File: src/rtl/snake_pkg.sv
// Shared encodings for the snake head datapath and its control.
// Latency: n/a (types, constants and helpers only).
// Backpressure: n/a.
package snake_pkg;

  localparam int COORD_W = 5;

  typedef enum logic [1:0] {
    DIR_RIGHT = 2'b00,
    DIR_DOWN  = 2'b01,
    DIR_LEFT  = 2'b10,
    DIR_UP    = 2'b11
  } dir_t;

  typedef enum logic [1:0] {
    ST_IDLE = 2'b00,
    ST_RUN  = 2'b01,
    ST_DEAD = 2'b10
  } state_t;

  // Moves are additions: +1 or -1 in two's complement, zero holds the axis.
  localparam logic [COORD_W-1:0] DELTA_POS  = 5'b00001;
  localparam logic [COORD_W-1:0] DELTA_NEG  = 5'b11111;
  localparam logic [COORD_W-1:0] DELTA_ZERO = 5'b00000;

  // The direction that would turn the snake back onto itself.
  function automatic logic [1:0] reverse_of(input logic [1:0] d);
    return d ^ 2'b10;
  endfunction

endpackage

File: src/rtl/five_bit_adder.sv
// Five-bit ripple-carry adder built from a chain of full-adder cells.
// Latency: combinational.
// Backpressure: none.
module five_bit_adder (
  input  logic [4:0] A,
  input  logic [4:0] B,
  input  logic       Ci,
  output logic [4:0] SUM,
  output logic       Co
);

  logic carry;

  // Ripple the carry through one full-adder cell per bit.
  always_comb begin
    SUM   = '0;
    carry = Ci;
    for (int i = 0; i < 5; i++) begin
      SUM[i] = A[i] ^ B[i] ^ carry;
      carry  = (A[i] & B[i]) | (carry & (A[i] ^ B[i]));
    end
    Co = carry;
  end

endmodule

File: src/rtl/snake_head_stepper.sv
// Snake head tracker: latches turn requests and steps the head one cell per tick.
// Latency: a tick sampled on one edge shows up on head_x/head_y/dir/moved one edge later.
// Backpressure: none; ticks outside RUN are dropped. SNAKE_WALL_WRAP_EN selects wrap vs wall death.
module snake_head_stepper
  import snake_pkg::*;
#(
  parameter int GRID_W  = 32,
  parameter int GRID_H  = 24,
  parameter int START_X = 16,
  parameter int START_Y = 12
) (
  input  logic                 clk,
  input  logic                 rst,
  input  logic                 start,
  input  logic                 tick,
  input  logic [1:0]           dir_req,
  input  logic                 dir_req_valid,
  output logic [COORD_W-1:0]   head_x,
  output logic [COORD_W-1:0]   head_y,
  output logic [1:0]           dir,
  output logic                 moved,
  output logic                 running,
  output logic                 dead
);

  localparam logic [COORD_W-1:0] X_MAX  = COORD_W'(GRID_W - 1);
  localparam logic [COORD_W-1:0] Y_MAX  = COORD_W'(GRID_H - 1);
  localparam logic [COORD_W-1:0] X_INIT = COORD_W'(START_X);
  localparam logic [COORD_W-1:0] Y_INIT = COORD_W'(START_Y);

  state_t             state;
  logic [1:0]         pending_dir;

  logic               req_ok;
  logic [1:0]         eff_dir;
  logic [COORD_W-1:0] step_x;
  logic [COORD_W-1:0] step_y;
  logic [COORD_W-1:0] sum_x;
  logic [COORD_W-1:0] sum_y;
  logic               carry_x_unused;
  logic               carry_y_unused;
  logic               edge_right;
  logic               edge_left;
  logic               edge_down;
  logic               edge_up;
  logic [COORD_W-1:0] next_x;
  logic [COORD_W-1:0] next_y;
  logic               blocked;

  // Legality is judged against the committed direction so that two quick
  // turns between ticks can never add up to a reversal.
  assign req_ok  = dir_req_valid && (dir_req != reverse_of(dir));
  assign eff_dir = req_ok ? dir_req : pending_dir;

  // Select the per-axis delta and flag moves that would leave the field.
  always_comb begin
    step_x = DELTA_ZERO;
    step_y = DELTA_ZERO;
    case (eff_dir)
      DIR_RIGHT: step_x = DELTA_POS;
      DIR_LEFT:  step_x = DELTA_NEG;
      DIR_DOWN:  step_y = DELTA_POS;
      default:   step_y = DELTA_NEG;
    endcase
    edge_right = (eff_dir == DIR_RIGHT) && (head_x == X_MAX);
    edge_left  = (eff_dir == DIR_LEFT)  && (head_x == '0);
    edge_down  = (eff_dir == DIR_DOWN)  && (head_y == Y_MAX);
    edge_up    = (eff_dir == DIR_UP)    && (head_y == '0);
  end

  five_bit_adder u_add_x (
    .A   (head_x),
    .B   (step_x),
    .Ci  (1'b0),
    .SUM (sum_x),
    .Co  (carry_x_unused)
  );

  five_bit_adder u_add_y (
    .A   (head_y),
    .B   (step_y),
    .Ci  (1'b0),
    .SUM (sum_y),
    .Co  (carry_y_unused)
  );

  // Resolve the next head position: wrap at the edges, or block the move.
  always_comb begin
    next_x  = sum_x;
    next_y  = sum_y;
    blocked = 1'b0;
`ifdef SNAKE_WALL_WRAP_EN
    // Grid sizes below 32 do not wrap naturally in 5 bits, so force it.
    if (edge_right)     next_x = '0;
    else if (edge_left) next_x = X_MAX;
    if (edge_down)      next_y = '0;
    else if (edge_up)   next_y = Y_MAX;
`else
    blocked = edge_right | edge_left | edge_down | edge_up;
`endif
  end

  // Game control and all registered outputs.
  always_ff @(posedge clk or posedge rst) begin
    if (rst) begin
      state       <= ST_IDLE;
      head_x      <= X_INIT;
      head_y      <= Y_INIT;
      dir         <= DIR_RIGHT;
      pending_dir <= DIR_RIGHT;
      moved       <= 1'b0;
      running     <= 1'b0;
      dead        <= 1'b0;
    end else begin
      moved <= 1'b0;
      case (state)
        ST_RUN: begin
          if (tick) begin
            if (blocked) begin
              state   <= ST_DEAD;
              running <= 1'b0;
              dead    <= 1'b1;
              if (req_ok) pending_dir <= dir_req;
            end else begin
              head_x      <= next_x;
              head_y      <= next_y;
              dir         <= eff_dir;
              pending_dir <= eff_dir;
              moved       <= 1'b1;
            end
          end else if (req_ok) begin
            pending_dir <= dir_req;
          end
        end
        default: begin
          // IDLE and DEAD behave alike: wait for start, keep turn requests.
          if (start) begin
            state       <= ST_RUN;
            head_x      <= X_INIT;
            head_y      <= Y_INIT;
            dir         <= DIR_RIGHT;
            pending_dir <= DIR_RIGHT;
            running     <= 1'b1;
            dead        <= 1'b0;
          end else if (req_ok) begin
            pending_dir <= dir_req;
          end
        end
      endcase
    end
  end

endmodule

File: config.mk
export PLATFORM = asap7
export DESIGN_NAME = snake_head_stepper
export DESIGN_NICKNAME = d
export VERILOG_FILES = /design/src/rtl/snake_pkg.sv /design/src/rtl/five_bit_adder.sv /design/src/rtl/snake_head_stepper.sv
export SDC_FILE = /design/constraint.sdc
export NUM_CORES = 1
export LEC_CHECK = 0
export ABC_CLOCK_PERIOD_IN_PS = 710
export BUFFER_PORTS_ARGS = -buffer_cell BUFx2_ASAP7_75t_R
export CORE_ASPECT_RATIO = 1.25
export CORE_MARGIN = 2.5
export CORE_UTILIZATION = 25
export CORNER = WC
export CTS_BUF_LIST = BUFx4_ASAP7_75t_R
export DETAILED_ROUTE_END_ITERATION = 6
export GPL_TIMING_DRIVEN = 0
export PLACE_DENSITY_LB_ADDON = 0.25
export SLEW_MARGIN = 15
export SYNTH_ARGS = -nofsm -noshare
export SYNTH_HDL_FRONTEND = slang
export SYNTH_HIERARCHICAL = 1
export SYNTH_MINIMUM_KEEP_SIZE = 0
export SYNTH_SLANG_ARGS = --single-unit
File: constraint.sdc
# times in ps, capacitances in fF
create_clock -name clk -period 710 [get_ports clk]
set_clock_uncertainty 15 [all_clocks]
set_input_delay 35.5 -clock clk [delete_from_list [all_inputs] [get_ports clk]]
set_output_delay 35.5 -clock clk [all_outputs]
set_load 1 [all_outputs]
# ---- Word level (Yosys, flattened, before mapping)
# Index checks and enable logic that the tools add are counted.
dict set report word_totals {
  regBits 19
  inputBits 7
  output_inout_bits 15
}
dict set report op_classes {
  eq_ne 10
  n_mux 32
  bitwise_logic 42
  n_reduce_logical 12
}
# op n
set ops {}
lappend ops {{two-way mux 5 bit} 8}
lappend ops {{two-way mux 2 bit} 11}
lappend ops {{case mux 5 bit (2 select lines)} 2}
lappend ops {{XOR 1 bit} 18}
lappend ops {{AND 1 bit} 14}
lappend ops {{two-way mux 1 bit} 11}
lappend ops {{== test 5 bit, second input constant} 2}
lappend ops {{logical NOT 5 bit} 2}
lappend ops {{bitwise OR 1 bit} 9}
lappend ops {{inequality test 2 bit, second input constant} 3}
lappend ops {{AND reduction 3 bit} 2}
lappend ops {{logical AND 1 bit} 5}
lappend ops {{== test 2 x 1 -> 1 bit, second input constant} 2}
lappend ops {{== test 2 bit, second input constant} 2}
lappend ops {{logical NOT 2 bit} 1}
lappend ops {{inequality test 2 bit} 1}
lappend ops {{nonzero test 2 bit} 1}
lappend ops {{OR reduction 2 bit} 1}
lappend ops {{inverter 1 bit} 1}

# ---- Longest topological paths before layout
# Gate-level depths: netlist of the first run.
dict set report depth {
  ltp_word 18
  mapped_depth 16
}

# ---- Cells and area by module
# Netlist of the first run, hierarchy kept.
# module instances cells_per_inst area_each_um2 seq_area_each_um2
set modules_own_cells {}
lappend modules_own_cells {snake_head_stepper 1 108 14.740 6.444}
lappend modules_own_cells {five_bit_adder 2 15 1.750 0.000}

# ---- Worst setup path after synthesis of the first run
# OpenSTA, ideal clock, no wires.
dict set report synth_timing {
  path_kind {reg-to-reg}
  from {register dir[1]}
  to {register head_x[4]}
  setup_ps 33.8
  arrival_ps 680.6
  path_slack_ps -19.4
  stages_incl_launch_ff 17
  period_less_slack_ps 729.4
  path_cell_list {DFFASRHQNx1 > XNOR2x1 > OAI21x1 > AO221x2 > BUFx6f > INVx1 > FAx1 > INVx3 > FAx1 > INVx3 > FAx1 > INVx3 > FAx1 > INVx3 > FAx1 > INVx3 > AO21x2}
}
dict set report synth_between {
  elab_chain_cells 17
  elab_cells_between_ends 36
  cone_classes {5 x eq/ne; 5 x mux; 19 x bitwise; 7 x reduce/logical}
}
# element line_no
set synth_lines {}
lappend synth_lines {{start: declaration} snake_head_stepper.sv:20} ;# output logic [1:0] dir,
lappend synth_lines {{start signal: assignment} snake_head_stepper.sv:127} ;# dir <= eff_dir;
lappend synth_lines {{inverter 1 bit (no source line) *} n/a}
lappend synth_lines {{inequality test 2 bit *} snake_head_stepper.sv:52} ;# assign req_ok = dir_req_valid && (dir_req != reverse_of(dir));
lappend synth_lines {{logical AND 1 bit *} snake_head_stepper.sv:52}
lappend synth_lines {{two-way mux 2 bit *} n/a}
lappend synth_lines {{== test 2 bit / logical NOT 2 bit (equally long branches)} snake_head_stepper.sv:59} ;# case (eff_dir)
lappend synth_lines {{case mux 5 bit (2 select lines) *} snake_head_stepper.sv:59}
lappend synth_lines {{net step_x[0]} snake_head_stepper.sv:36} ;# logic [COORD_W-1:0] step_x;
lappend synth_lines {{AND 1 bit * (2 in series)} five_bit_adder.sv:20} ;# carry = (A[i] & B[i]) | (carry & (A[i] ^ B[i]));
lappend synth_lines {{[... 2 more ...]} n/a}
lappend synth_lines {{bitwise OR 1 bit *} five_bit_adder.sv:20}
lappend synth_lines {{AND 1 bit *} five_bit_adder.sv:20}
lappend synth_lines {{bitwise OR 1 bit *} five_bit_adder.sv:20}
lappend synth_lines {{XOR 1 bit *} five_bit_adder.sv:19} ;# SUM[i] = A[i] ^ B[i] ^ carry;
lappend synth_lines {{net next_x[4]} snake_head_stepper.sv:46} ;# logic [COORD_W-1:0] next_x;
lappend synth_lines {{two-way mux 5 bit *} snake_head_stepper.sv:119} ;# if (blocked) begin
lappend synth_lines {{two-way mux 5 bit *} snake_head_stepper.sv:118} ;# if (tick) begin
lappend synth_lines {{two-way mux 5 bit *} snake_head_stepper.sv:116} ;# case (state)
lappend synth_lines {{end signal: assignment} snake_head_stepper.sv:125} ;# head_x <= next_x;
lappend synth_lines {{end: declaration} snake_head_stepper.sv:18} ;# output logic [COORD_W-1:0] head_x,
# The timed path passes the listed nets; every way through them passes the cells marked *. The select of a mux whose other input is x is not followed.
# A chain may end at the register's enable or synchronous reset.

# ---- Worst setup path after layout of the first run
dict set report layout_timing {
  from {register dir[1]}
  to {register head_y[4]}
}
dict set report layout_between {
  elab_chain_cells 18
  elab_cells_between_ends 37
  cone_classes {5 x eq/ne; 5 x mux; 19 x bitwise; 8 x reduce/logical}
}
# element line_no
set layout_lines {}
lappend layout_lines {{inverter 1 bit (no source line) *} n/a}
lappend layout_lines {{inequality test 2 bit *} snake_head_stepper.sv:52}
lappend layout_lines {{logical AND 1 bit *} snake_head_stepper.sv:52}
lappend layout_lines {{two-way mux 2 bit *} n/a}
lappend layout_lines {{== test 2 bit / logical NOT 2 bit (equally long branches)} snake_head_stepper.sv:59}
lappend layout_lines {{OR reduction 2 bit (no source line)} n/a}
lappend layout_lines {{case mux 5 bit (2 select lines) *} snake_head_stepper.sv:59}
lappend layout_lines {{net step_y[0]} snake_head_stepper.sv:37} ;# logic [COORD_W-1:0] step_y;
lappend layout_lines {{[... 4 more ...]} n/a}
lappend layout_lines {{bitwise OR 1 bit *} five_bit_adder.sv:20}
lappend layout_lines {{AND 1 bit *} five_bit_adder.sv:20}
lappend layout_lines {{bitwise OR 1 bit *} five_bit_adder.sv:20}
lappend layout_lines {{XOR 1 bit *} five_bit_adder.sv:19}
lappend layout_lines {{net next_y[4]} snake_head_stepper.sv:47} ;# logic [COORD_W-1:0] next_y;
lappend layout_lines {{two-way mux 5 bit *} snake_head_stepper.sv:119}
lappend layout_lines {{two-way mux 5 bit *} snake_head_stepper.sv:118}
lappend layout_lines {{two-way mux 5 bit *} snake_head_stepper.sv:116}
lappend layout_lines {{end signal: assignment} snake_head_stepper.sv:126} ;# head_y <= next_y;
lappend layout_lines {{end: declaration} snake_head_stepper.sv:19} ;# output logic [COORD_W-1:0] head_y,
# Marks and branches as above.

==> results list, run 1 <==
- A synthesized cell averages approximately 0.13 um^2.
- In this run the critical register-to-register path is launched from dir[1].
- Failing checks: setup timing
- Of the cells placed in the final design, the portion with a size suffix greater than 1 is 0.438.
- Root buffer selected by CTS: BUFx4
- After global routing the overflow that remains totals 0.
* Nature of the critical path endpoint: register
* Total number of vias: 1200
* Number of diodes added for antenna fixing: 0
* M2 track demand over resource in global routing: 0.0474
* Max_slew headroom: 0.259
- Antenna viol nets, final: 0
* Worst slack on hold paths: around 3.2 ps
- Worst voltage drop across the vdd grid: between 1 and 1.5 mV
* Die Outline Area: 183 um^2
* Number of filler cells placed in the layout: 380
* Clock tree buffer depth: 2
* Clock Pin Slew Worst Setup and Hold Paths: around 31 ps
- Via count of the first global-routing pass: between 1000 and 1500
- Synthesis produced a netlist whose cell count is 136.
* GP Congestion: 0.496
- After synthesis the cells add up to 18.1 um^2.
* Time the worst path needs with I/O delays and setup: approximately 730 ps
- Layout Area Growth over Synthesis: 29.2%
- The initial utilization of the core area, before any placement, comes to 0.261.
- In the global route stage, M4 resource usage came out at 0.00514.
- R2r endpoint: head_y[4]
- The floorplan has 34 rows.
* Maximum fanout encountered on the critical timing path: 5
- Endpoint arrival time on the critical path: approximately 760 ps
* Final setup violation count: 2
- Pins Over Slew Limit: 0
- Period Utilization, post-route: 1.03
* Timing-limited maximum frequency: around 1.4 GHz
* First-pass GRT wire length: roughly 620 um
* Die span in x: around 13 um
- Setup repair after global routing could not meet its margin everywhere.
- Clock tree from TritonCTS: built
- For this run, global-route usage on M3 was measured as 0.0625.
- The worst setup path is launched from a register.
- Input and output buffers added on the ports amount to 21.
* Nets@finish: slightly above 200
* Final non-filler cell area: between 20 and 25 um^2
- In this run, the number of DRC markers left after iteration 0 of detailed routing was 7.
- Worst Setup Path Type: register to register
- Across the run, the number of max-cap violations was 0.
- Busiest grt layer: M3
* Via-per-instance ratio: 4.74
- CTS HTree Levels: 1
* Number of detailed-route iterations in the first pass: 2
* Clock net sink count: 17
- For flop-to-flop paths, the worst setup slack is -21 ps.
* Outcome: complete, but fails checks
- Footprint of the flip-flops and latches: 6.44 um^2
- Path category of the worst min-delay check: primary input to async pin
- In this run the vertical extent of the chip is ~15 um.
- I/O pin count: 22
- Entering global routing, the biggest net connects 18 pins.
- The HPWL after detailed placement is 304 um.
* Wire length reported by the detailed router: about 370 um
* Worst skew pair latency: 73 ps
- The core region is 69.4 um^2.
* Cells on worst reg2reg path: 15
- Lkg Pwr: ~220 nW
- For the pin with the worst max-slew slack, the measured transition is about 240 ps.
* Power density normalized to cell area: ~9600 nW/um^2
* Final hold vios: 0
- Setup slack of the critical path after layout: -21.2 ps
* Number of DRC violations after detailed routing: 0
* Routed WL per cell: 1.47 um
- The Yosys step of the flow raised 34 warnings.
- Post-Place Cell Area: 22.4 um^2
- CTS buffer count: 3
- Footprint of the multi-input gates: 8.44 um^2
- Across every metal layer, demand over resource in global routing totals 0.0267.
- Worst endpoint required time: 741 ps
final cells by class:
class	instances	area share
buffer	4	0.0318
clock buffer	3	0.0131
clock inverter	1	0.00250
inverter	42	0.108
multi-input combinational	71	0.361
sequential	17	0.276
tap	68	0.0848
tie	19	0.0356
timing repair buffer	28	0.0873
power by group:
part / internal [mW] / switching [mW]
Sequential: 0.0385 / 0.00771
Combinational: 0.0819 / 0.0835
Clock: 0.00626 / 0.00733
state kept, by name, summed over array words and instances (netlist names):
| register | count |
|---|---|
| dir | 2 |
| head_x | 5 |
| head_y | 5 |
| moved | 1 |
| pending_dir | 2 |
| state | 2 |
stage by stage:
step                      utilization  worst slack, ps  TNS (ps)  std cells  power [mW]
after floorplan                     -            -18.6     -34.5        153       0.184
after global placement          0.322            -51.9     -96.0        242       0.208
after detailed placement        0.322            -56.8      -105        242       0.208
after CTS                       0.336            -31.4     -57.1        253       0.228
after global routing            0.337            -55.5      -107        253       0.239
final                           0.337            -21.2     -39.1        253       0.225
cell usage in the layout, fill, tap and decap left out, types with 2 or more instances in the layout:
master,n
AND2x2,4
AND3x1,10
AND5x1,2
AO21x1,7
AO21x2,9
AOI21x1,4
BUFx12f,2
BUFx2,29
BUFx4,3
DFFASRHQNx1,17
FAx1,10
INVx1,22
INVx2,2
INVx3,18
NAND2x1,5
NOR2x1,2
NOR2x2,2
OR2x2,2
OR3x1,2
OR5x1,2
TIEHIx1,17
TIELOx1,2
per-layer routing:
| metal | share of wire | up-vias | wire length [um] |
|---|---|---|---|
| M7 | 0 | - | 0 |
| M6 | 0 | 0 | 0 |
| M5 | 0.054 | 0 | 20 |
| M4 | 0.051 | 18 | 19 |
| M3 | 0.57 | 44 | 211 |
| M2 | 0.33 | 664 | 122 |
| M1 | - | 474 | - |
worst max path at each step:
stage,startpoint,end,slack (ps)
finish,dir[1],head_y[4],-21
global route,dir[1],head_y[4],-56
CTS,dir[1],head_y[4],-31
detailed placement,dir[1],head_x[4],-57
global placement,dir[1],head_x[4],-52
floorplan,dir[1],head_y[4],-19
worst max-delay path: stages, from the launching register on:
cell and delay [ps]:
DFFASRHQNx1 106, XNOR2x1 48, AO31x2 34, AO221x2 59, BUFx6f 34, FAx1 45, INVx3 21, FAx1 46
INVx3 20, FAx1 46, INVx3 20, FAx1 46, INVx3 21, FAx1 93, INVx3 18, AO21x2 31
timing repair:
action / CTS / global route
hold buffers: 1 / 0
setup endpoints to repair: 2 / 2
endpoints found under the hold margin: 2 / 0
pin swaps: 9 / 1
setup buffers: 6 / 0
gates resized for setup: 3 / 1
No activity file was read; power rests on OpenSTA's default activity.
==> run 2, diff against run 1 <==
--- a/config.mk
+++ b/config.mk
@@ -18,6 +18,4 @@
 export SLEW_MARGIN = 15
 export SYNTH_ARGS = -nofsm -noshare
 export SYNTH_HDL_FRONTEND = slang
-export SYNTH_HIERARCHICAL = 1
-export SYNTH_MINIMUM_KEEP_SIZE = 0
 export SYNTH_SLANG_ARGS = --single-unit
==> run 2 against run 1 <==
Final cell count shrank 5.5%. Non-clock buffer count is the same. Highest routed layer unchanged. First-iteration DRC count rose by 100%. Combinational power is 23% lower. The flow now finishes without violations. Critical path depth fell by 1. Largest power group unchanged. Core utilization fell by 0.051 points. Global-route usage fell by 0.15 points. Die area fell by 4.6%. Setup slack better by 55 ps. Worst hold slack better by 0.075 ps.
==> results list, run 2 <==
* Outcome: finished clean
- The number of max-slew violations in the final report is 0 (unchanged).
- # placed instances: 230 (-5.0%)
- Total power consumption of the routed design: 192 uW (-15%)
- Of the total synthesized cell area, the portion taken by XOR and XNOR cells is 0.0573.
- Unrepaired setup endpoints after global routing: no
- Maximum fanout encountered on the critical timing path: 8 (+3)
- Setup TNS: 0 ps (+39.1 ps)
* Largest area contributor in the netlist: DFFASRHQNx1
- Worst Setup SP: dir[1]
- The total global routing overflow is 0 (unchanged).
- Main area contributors after synthesis: DFFASRHQNx1 38%, INVx1 8.3%, FAx1 7.3%, OR4x1 5.5%, OAI21x1 4.9%
- Hold-critical path depth: 4
* Global Route M4 Usage: 0.00759 (+0.00245)
* Post-route non-filler standard cell count: 239 (-5.5%)
- Endpoint of the worst hold path: state[0]
* CTS buffer count: 3 (unchanged)
- The final period utilization is 0.952 (-0.0777).
- Site Rows: 33 (-2.9%)
- Of the post-synthesis cell area, the dominant cell type holds 0.384.
* Portion of the post-synthesis area used by sequential elements: 0.384
* Busiest grt layer: M2
- The slack of the worst reg-to-reg path came to 34 ps (+55 ps).
- The share of layout cells above drive strength 1 was 0.318 (-0.120).
- Share of the synthesized area in compound gates (AO/OA/AOI/OAI): 0.142
* Commonest non-fill, non-tap cell in the layout: INVx1
- The number of endpoints failing setup at the final stage came to 0 (-2).
- Relative to the synthesized area, the layout overhead comes to 30.1%.
- The count of vias placed by the detailed router was 1208 (+0.67%).
- The multi-input combinational cell area came to 8.34 um^2 (-1.2%).
* Actual transition at the worst max-transition pin: 245 ps (+8.28 ps)
- Clock Pin Slew Worst Setup and Hold Paths: 32 ps (about the same)
* Die H: 14.2 um (-2.4%)
- GRT Resource Usage Total: 0.0252 (-0.00150)
* Post-synthesis instance total: 127 (-6.6%)
- Antenna viol nets, final: 0 (unchanged)
- Port Buffer Count: 21 (unchanged)
- Largest net degree at the start of global routing: 18 (unchanged)
- Of all flip-flops after synthesis, the portion carrying an async set or reset was 1.00.
- Number of detailed-route iterations in the first pass: 2 (unchanged)
- The per-cell routed wire length is 1.46 um (-1.2%).
* Top-count cell post-synth: INVx1
- The total number of clock tree sinks is 17 (unchanged).
* Initial core utilization: 0.258 (-0.00235)
* Most used flip-flop cell after synthesis: DFFASRHQNx1
- Most instantiated cells after synthesis: 32 x INVx1, 17 x DFFASRHQNx1, 9 x OR4x1, 8 x NAND2x1
- Count of yosys warnings during synthesis: 1 (-97%)
- Synthesized cell area: 16.8 um^2 (-7.3%)
- Largest registers ranked by flip-flop count: head_x: 5 flops, head_y: 5 flops
- Mean cell area of the mapped netlist: 0.132 um^2 (-0.68%)
- The largest vdd supply drop came to 1.28 mV (-12%).
- Nets@finish: 187 (-7.9%)
- The antenna cell count is 0 (unchanged).
- Max-cap check violation count: 0 (unchanged)
- The half-perimeter wire length after placement came to 277 um (-9.0%).
- Via-per-instance ratio: 5.05 (+6.6%)
- In this run the critical register-to-register path is launched from dir[1].
- The tree is rooted in a BUFx4.
- The worst setup path is captured at a register.
* Final hold vios: 0 (unchanged)
- Timing-limited maximum frequency: 1.48 GHz (+8.2%)
* Lkg Pwr: 188 nW (-14%)
- Worst skew pair latency: 73 ps (about the same)
- Via count of the first global-routing pass: 1140 (-7.8%)
- The worst setup path is of the register to register kind.
- Die Outline Area: 175 um^2 (-4.6%)
- R2r endpoint: head_y[4]
- TritonCTS built the clock tree.
* Endpoint arrival time on the critical path: 701 ps (-61 ps)
- Share of synthesized cell area in and, or, nand and nor gates: 0.218
* Wire length reported by the detailed router: 348 um (-6.7%)
* Adder-cell share of the synthesized area: 0.0730
- First-pass GRT wire length: 564 um (-9.0%)
- Die span in x: 12.3 um (-2.2%)
- The top-level port count was 22 (unchanged).
- Count of cell types in the netlist: 27
* Power density normalized to cell area: 8790 nW/um^2 (-8.9%)
* Cells on worst reg2reg path: 14 (-1)
- The DRC violation count after routing was 0 (unchanged).
- The shortest clock period the worst path allows after layout is 676 ps (-55.1 ps).
- M2 track demand over resource in global routing: 0.0518 (+0.00441)
- Dominant combinational cell family by area after synthesis: simple AND/OR/NAND/NOR gates
- Number of filler cells placed in the layout: 350 (-7.9%)
- The worst setup path is launched from a register.
- Max_slew headroom: 0.233 (-0.0259)
* Hold_sp: start
* Path category of the worst min-delay check: primary input to register
- The library cells used most frequently in the layout, excluding fill and tap cells, are 31 x INVx1, 28 x BUFx2, 17 x DFFASRHQNx1, 17 x TIEHIx1, 9 x OR4x1.
- Core box area: 65.0 um^2 (-6.4%)
- The area used by sequential logic in the layout is 6.44 um^2 (unchanged).
* M3 Usage GRT: 0.0509 (-0.0116)
- Register bit count reported by yosys: 17
* Clock tree buffer depth: 2 (unchanged)
- The iteration-0 DRC count of the detailed router is 14 (+7).
* Worst endpoint required time: 735 ps (-6 ps)
- The placer's final routability congestion estimate was 0.510 (+2.8%).
* CTS HTree Levels: 1 (unchanged)
==> run 2: cell count changes in the layout (fill, tap and decap cells not counted), moves of 3 or more <==
| cell | previous run | this run |
|---|---|---|
| AND3x1 | 10 | 2 |
| FAx1 | 10 | 6 |
| AO21x2 | 9 | 0 |
| OR4x1 | 0 | 9 |
| INVx3 | 18 | 0 |
| AOI21x1 | 4 | 1 |
| OAI21x1 | 1 | 7 |
| AO21x1 | 7 | 3 |
| OR3x1 | 2 | 7 |
| XNOR2x2 | 0 | 3 |
| NOR2x1 | 2 | 6 |
| INVx1 | 22 | 31 |
==> run 2: cell type report <==
class                      count  area share
tap                           66      0.0881
inverter                      32      0.0648
buffer                         6      0.0307
clock buffer                   4      0.0187
multi-input combinational     71       0.382
timing repair buffer          26      0.0868
tie                           17      0.0340
sequential                    17       0.295
==> run 2: repair_timing <==
item,CTS,global route
pin swaps,0,0
hold endpoints to repair,2,0
resized for setup,1,2
setup endpoints to repair,1,2
setup buffers,1,3
hold buffers,1,0
==> run 2: layer usage <==
layer	routed length, um	up-vias
M1	-	469
M2	138	683
M3	168	41
M4	21	15
M5	20	0
M6	0	0
M7	0	-
==> run 2: stage by stage <==
step | hold WS (ps) | util | area (um^2) | worst slack, ps
final | 3.28 | 0.336 | 21.8 | 33.9
after global routing | 7.04 | 0.336 | 21.8 | 8.79
after CTS | 3.05 | 0.332 | 21.5 | 4.23
after detailed placement | 60.5 | 0.322 | 20.9 | -32.8
after global placement | 60.0 | 0.322 | 20.9 | -33.1
after floorplan | 28.6 | - | 17.5 | 1.62
==> run 2: cell families (layout without fill, tap and decap cells) <==
logic type,count (synthesis),after routing
xor+xnor,6,6
compound gates,20,20
buf+inv,38,68
other cells,1,17
simple gates,39,39
flops,17,17
fa+ha+maj,6,6
==> run 2: worst max-delay path by stage <==
stage	cells past startpoint	end
6_report	14	head_y[4]
4_1_cts	13	head_x[4]
5_1_grt	14	head_y[4]
2_1_floorplan	14	head_y[4]
3_5_place_dp	14	head_y[4]
3_3_place_gp	14	head_y[4]
==> run 2: worst max-delay path, stage by stage, from the launching register on <==
cell,delay [ps]
DFFASRHQNx1,99
XOR2x2,60
OA22x2,33
OA21x2,30
BUFx2,50
INVx2,30
NAND2x2,41
FAx1,39
INVx1,28
FAx1,28
INVx1,27
FAx1,31
XOR2x2,59
XNOR2x2,54
OAI22x1,19
==> run 2: power by group <==
| group | leakage [nW] | internal (mW) | switching (mW) |
|---|---|---|---|
| logic | 141 | 0.0644 | 0.0621 |
| registers | 40.5 | 0.0379 | 0.0123 |
| clock network | 6.60 | 0.00791 | 0.00715 |
| total | 188 | 0.110 | 0.0816 |
==> run 3, diff against run 2 <==
--- a/config.mk
+++ b/config.mk
@@ -15,7 +15,10 @@
 export DETAILED_ROUTE_END_ITERATION = 6
 export GPL_TIMING_DRIVEN = 0
 export PLACE_DENSITY_LB_ADDON = 0.25
+export SKIP_CTS_REPAIR_TIMING = 1
 export SLEW_MARGIN = 15
 export SYNTH_ARGS = -nofsm -noshare
 export SYNTH_HDL_FRONTEND = slang
+export SYNTH_HIERARCHICAL = 1
+export SYNTH_MINIMUM_KEEP_SIZE = 0
 export SYNTH_SLANG_ARGS = --single-unit
==> run 3 against run 2 <==
The flow now finishes with violations (setup timing). Final cell count up 6.7%. Sequential cell count stayed put. Maximum frequency is 9.6% lower. Critical path depth is 1 higher. Non-clock buffer count is 2 higher. Setup slack worse by 72 ps. Sequential share of layout area decreased by 1.9 points. First-iteration DRC count fell by 64%. Clock power decreased by 11%. Sequential power is 7.8% lower.
==> results list, run 3 (synthesized netlist as in run 1, its figures left out) <==
- The run finished, with violations left.
- Failing checks: setup timing
- Internal reg-to-reg setup slack: -38 ps (-72 ps)
* Routed WL per cell: 1.47 um (+1.0%)
- The number of max-slew violations in the final report came to 0 (unchanged).
* Nature of the critical path endpoint: register
* CTS buffer count: 3 (unchanged)
- Maximum fanout encountered on the critical timing path: 6 (-2)
- Worst Setup Path Type: register to register
- Commonest non-fill, non-tap cell in the layout: BUFx2
- Largest stage delay on the critical path: 111 ps (+12 ps)
* Layout Area Growth over Synthesis: 29.2%
- The deepest clock path buffer count was 2 (unchanged).
- Timing-limited maximum frequency: 1.34 GHz (-9.6%)
- The share of layout cells above drive strength 1 was 0.433 (+0.115).
* Cell with the largest stage delay on the worst path: DFFASRHQNx1
- Path category of the worst min-delay check: primary input to async pin
- The total global routing overflow was 0 (unchanged).
- Clock net sink count: 17 (unchanged)
- Worst voltage drop across the vdd grid: 1.46 mV (+14%)
- The number of optimization iterations in the first detailed-route pass was 2 (unchanged).
- Total power consumption of the routed design: 225 uW (+17%)
* Wire length reported by the detailed router: 375 um (+7.8%)
- Footprint of the multi-input gates: 8.33 um^2 (-0.17%)
- I/O pin count: 22 (unchanged)
- The clock transition at the registers of the reported paths is 31 ps (about the same).
- The setup TNS after final layout is -66.9 ps (-66.9 ps).
- The required arrival time at the worst endpoint came to 741 ps (+6 ps).
- The global-route usage over all layers is 0.0260 (+0.000753).
- The area used by sequential logic in the layout is 6.44 um^2 (unchanged).
* Die Outline Area: 183 um^2 (+4.8%)
- Number of diodes added for antenna fixing: 0 (unchanged)
* Endpoint arrival time on the critical path: 778 ps (+77 ps)
- The DRC violation count after routing came to 0 (unchanged).
* Core box area: 69.4 um^2 (+6.8%)
* Period Utilization, post-route: 1.05 (+0.101)
- CTS HTree Levels: 1 (unchanged)
- Time the worst path needs with I/O delays and setup: 748 ps (+71.5 ps)
- Antenna viol nets, final: 0 (unchanged)
* Largest registers ranked by flip-flop count: head_x: 5 flops, head_y: 5 flops
- The worst max-slew margin expressed relative to the limit came to 0.269 (+0.0354).
- Max-cap check violation count: 0 (unchanged)
- The via count of the first global-routing pass came to 1192 (+4.6%).
* Number of filler cells placed in the layout: 386 (+10%)
- Nets@finish: 205 (+9.6%)
- First-pass GRT wire length: 605 um (+7.3%)
- Lkg Pwr: 218 nW (+16%)
* GP Congestion: 0.496 (-2.8%)
* Via-per-instance ratio: 4.79 (-5.2%)
- Most frequent cells in the layout: 31 x BUFx2, 23 x INVx1, 18 x INVx3
- Setup slack of the critical path after layout: -37.6 ps (-71.5 ps)
- The effective utilization at floorplan is 0.261 (+0.00235).
- The transition at the pin with the smallest max-transition slack was 234 ps (-11.3 ps).
- Site Rows: 34 (+3.0%)
* Worst skew pair latency: 73 ps (about the same)
- Setup repair after global routing could not meet its margin everywhere.
* Count of buffer and inverter cells on the critical path: 6 (+2)
- Ordered list of cells on the worst path: XNOR2x1 -> AO31x2 -> AO221x2 -> BUFx6f -> FAx1 -> INVx3 -> FAx1 -> INVx3 -> FAx1 -> INVx3 -> FAx1 -> INVx3 -> FAx1 -> INVx3 -> AO21x2
- The die height is 14.5 um (+2.5%).
* Iteration-0 DRC Markers: 5 (-9)
- Root buffer selected by CTS: BUFx4
* Clock tree from TritonCTS: built
- The power density normalized to cell area was 9620 nW/um^2 (+9.4%).
- Family with the most delay on the worst path: adder cells
* Post-DP HPWL: 304 um (+9.9%)
- The worst setup path is launched from a register.
- The hold violation total from the final report is 0 (unchanged).
- The count of input and output buffers came to 21 (unchanged).
- Final setup violation count: 2 (+2)
- Largest net degree at the start of global routing: 18 (unchanged)
- The overall die width is 12.6 um (+2.3%).
* Total number of vias: 1222 (+1.2%)
[run 3: final timing paths]
kind	endpoint	cells after the start	start
worst max-delay path	head_y[4]	15	dir[1]
worst min-delay path	moved	2	rst
worst max register to register	head_y[4]	15	dir[1]
worst min register to register	state[0]	1	state[0]
max in group asynchronous	head_x[4]	2	rst
min in group clk	state[0]	4	start
[run 3: stage by stage]
step,area (um^2),setup WS (ps),cells,hold WS [ps],util
2_1_floorplan,18.8,-18.6,153,31.8,-
3_3_place_gp,22.4,-51.9,242,60.8,0.322
3_5_place_dp,22.4,-56.8,242,60.9,0.322
4_1_cts,22.7,-61.8,246,-22.6,0.327
5_1_grt,23.4,-72.9,255,7.36,0.337
6_report,23.4,-37.6,255,2.46,0.337
[run 3: layout make-up]
| cell class | count | share of cell area |
|---|---|---|
| Multi-Input combinational cell | 71 | 0.356 |
| Buffer | 4 | 0.0318 |
| Tie cell | 19 | 0.0355 |
| Timing Repair Buffer | 30 | 0.0935 |
| Tap cell | 68 | 0.0848 |
| Clock buffer | 3 | 0.0131 |
| Inverter | 42 | 0.107 |
| Clock inverter | 1 | 0.00249 |
| Sequential cell | 17 | 0.276 |
[run 3: where the power goes]
part	internal (mW)	switching [mW]	leakage (nW)
combinational	0.0822	0.0826	172
sequential	0.0385	0.00787	39.8
clock	0.00626	0.00728	5.66
[run 3: worst reg2reg max path: stages (launching register included)]
cell         delay (ps)
DFFASRHQNx1         111
XNOR2x1              50
AO31x2               32
AO221x2              59
BUFx6f               34
FAx1                 46
INVx3                23
FAx1                 50
INVx3                22
FAx1                 48
INVx3                21
FAx1                 47
INVx3                21
FAx1                 93
INVx3                18
AO21x2               31
[run 3: metal layers]
layer  global-route usage  routed length, um  up-vias
M3                 0.0599                211       44
M4                0.00514                 19       18
M1                      -                  -      478
M7                      0                  0        -
M5                 0.0132                 20        0
M6                      0                  0        0
M2                 0.0466                124      682
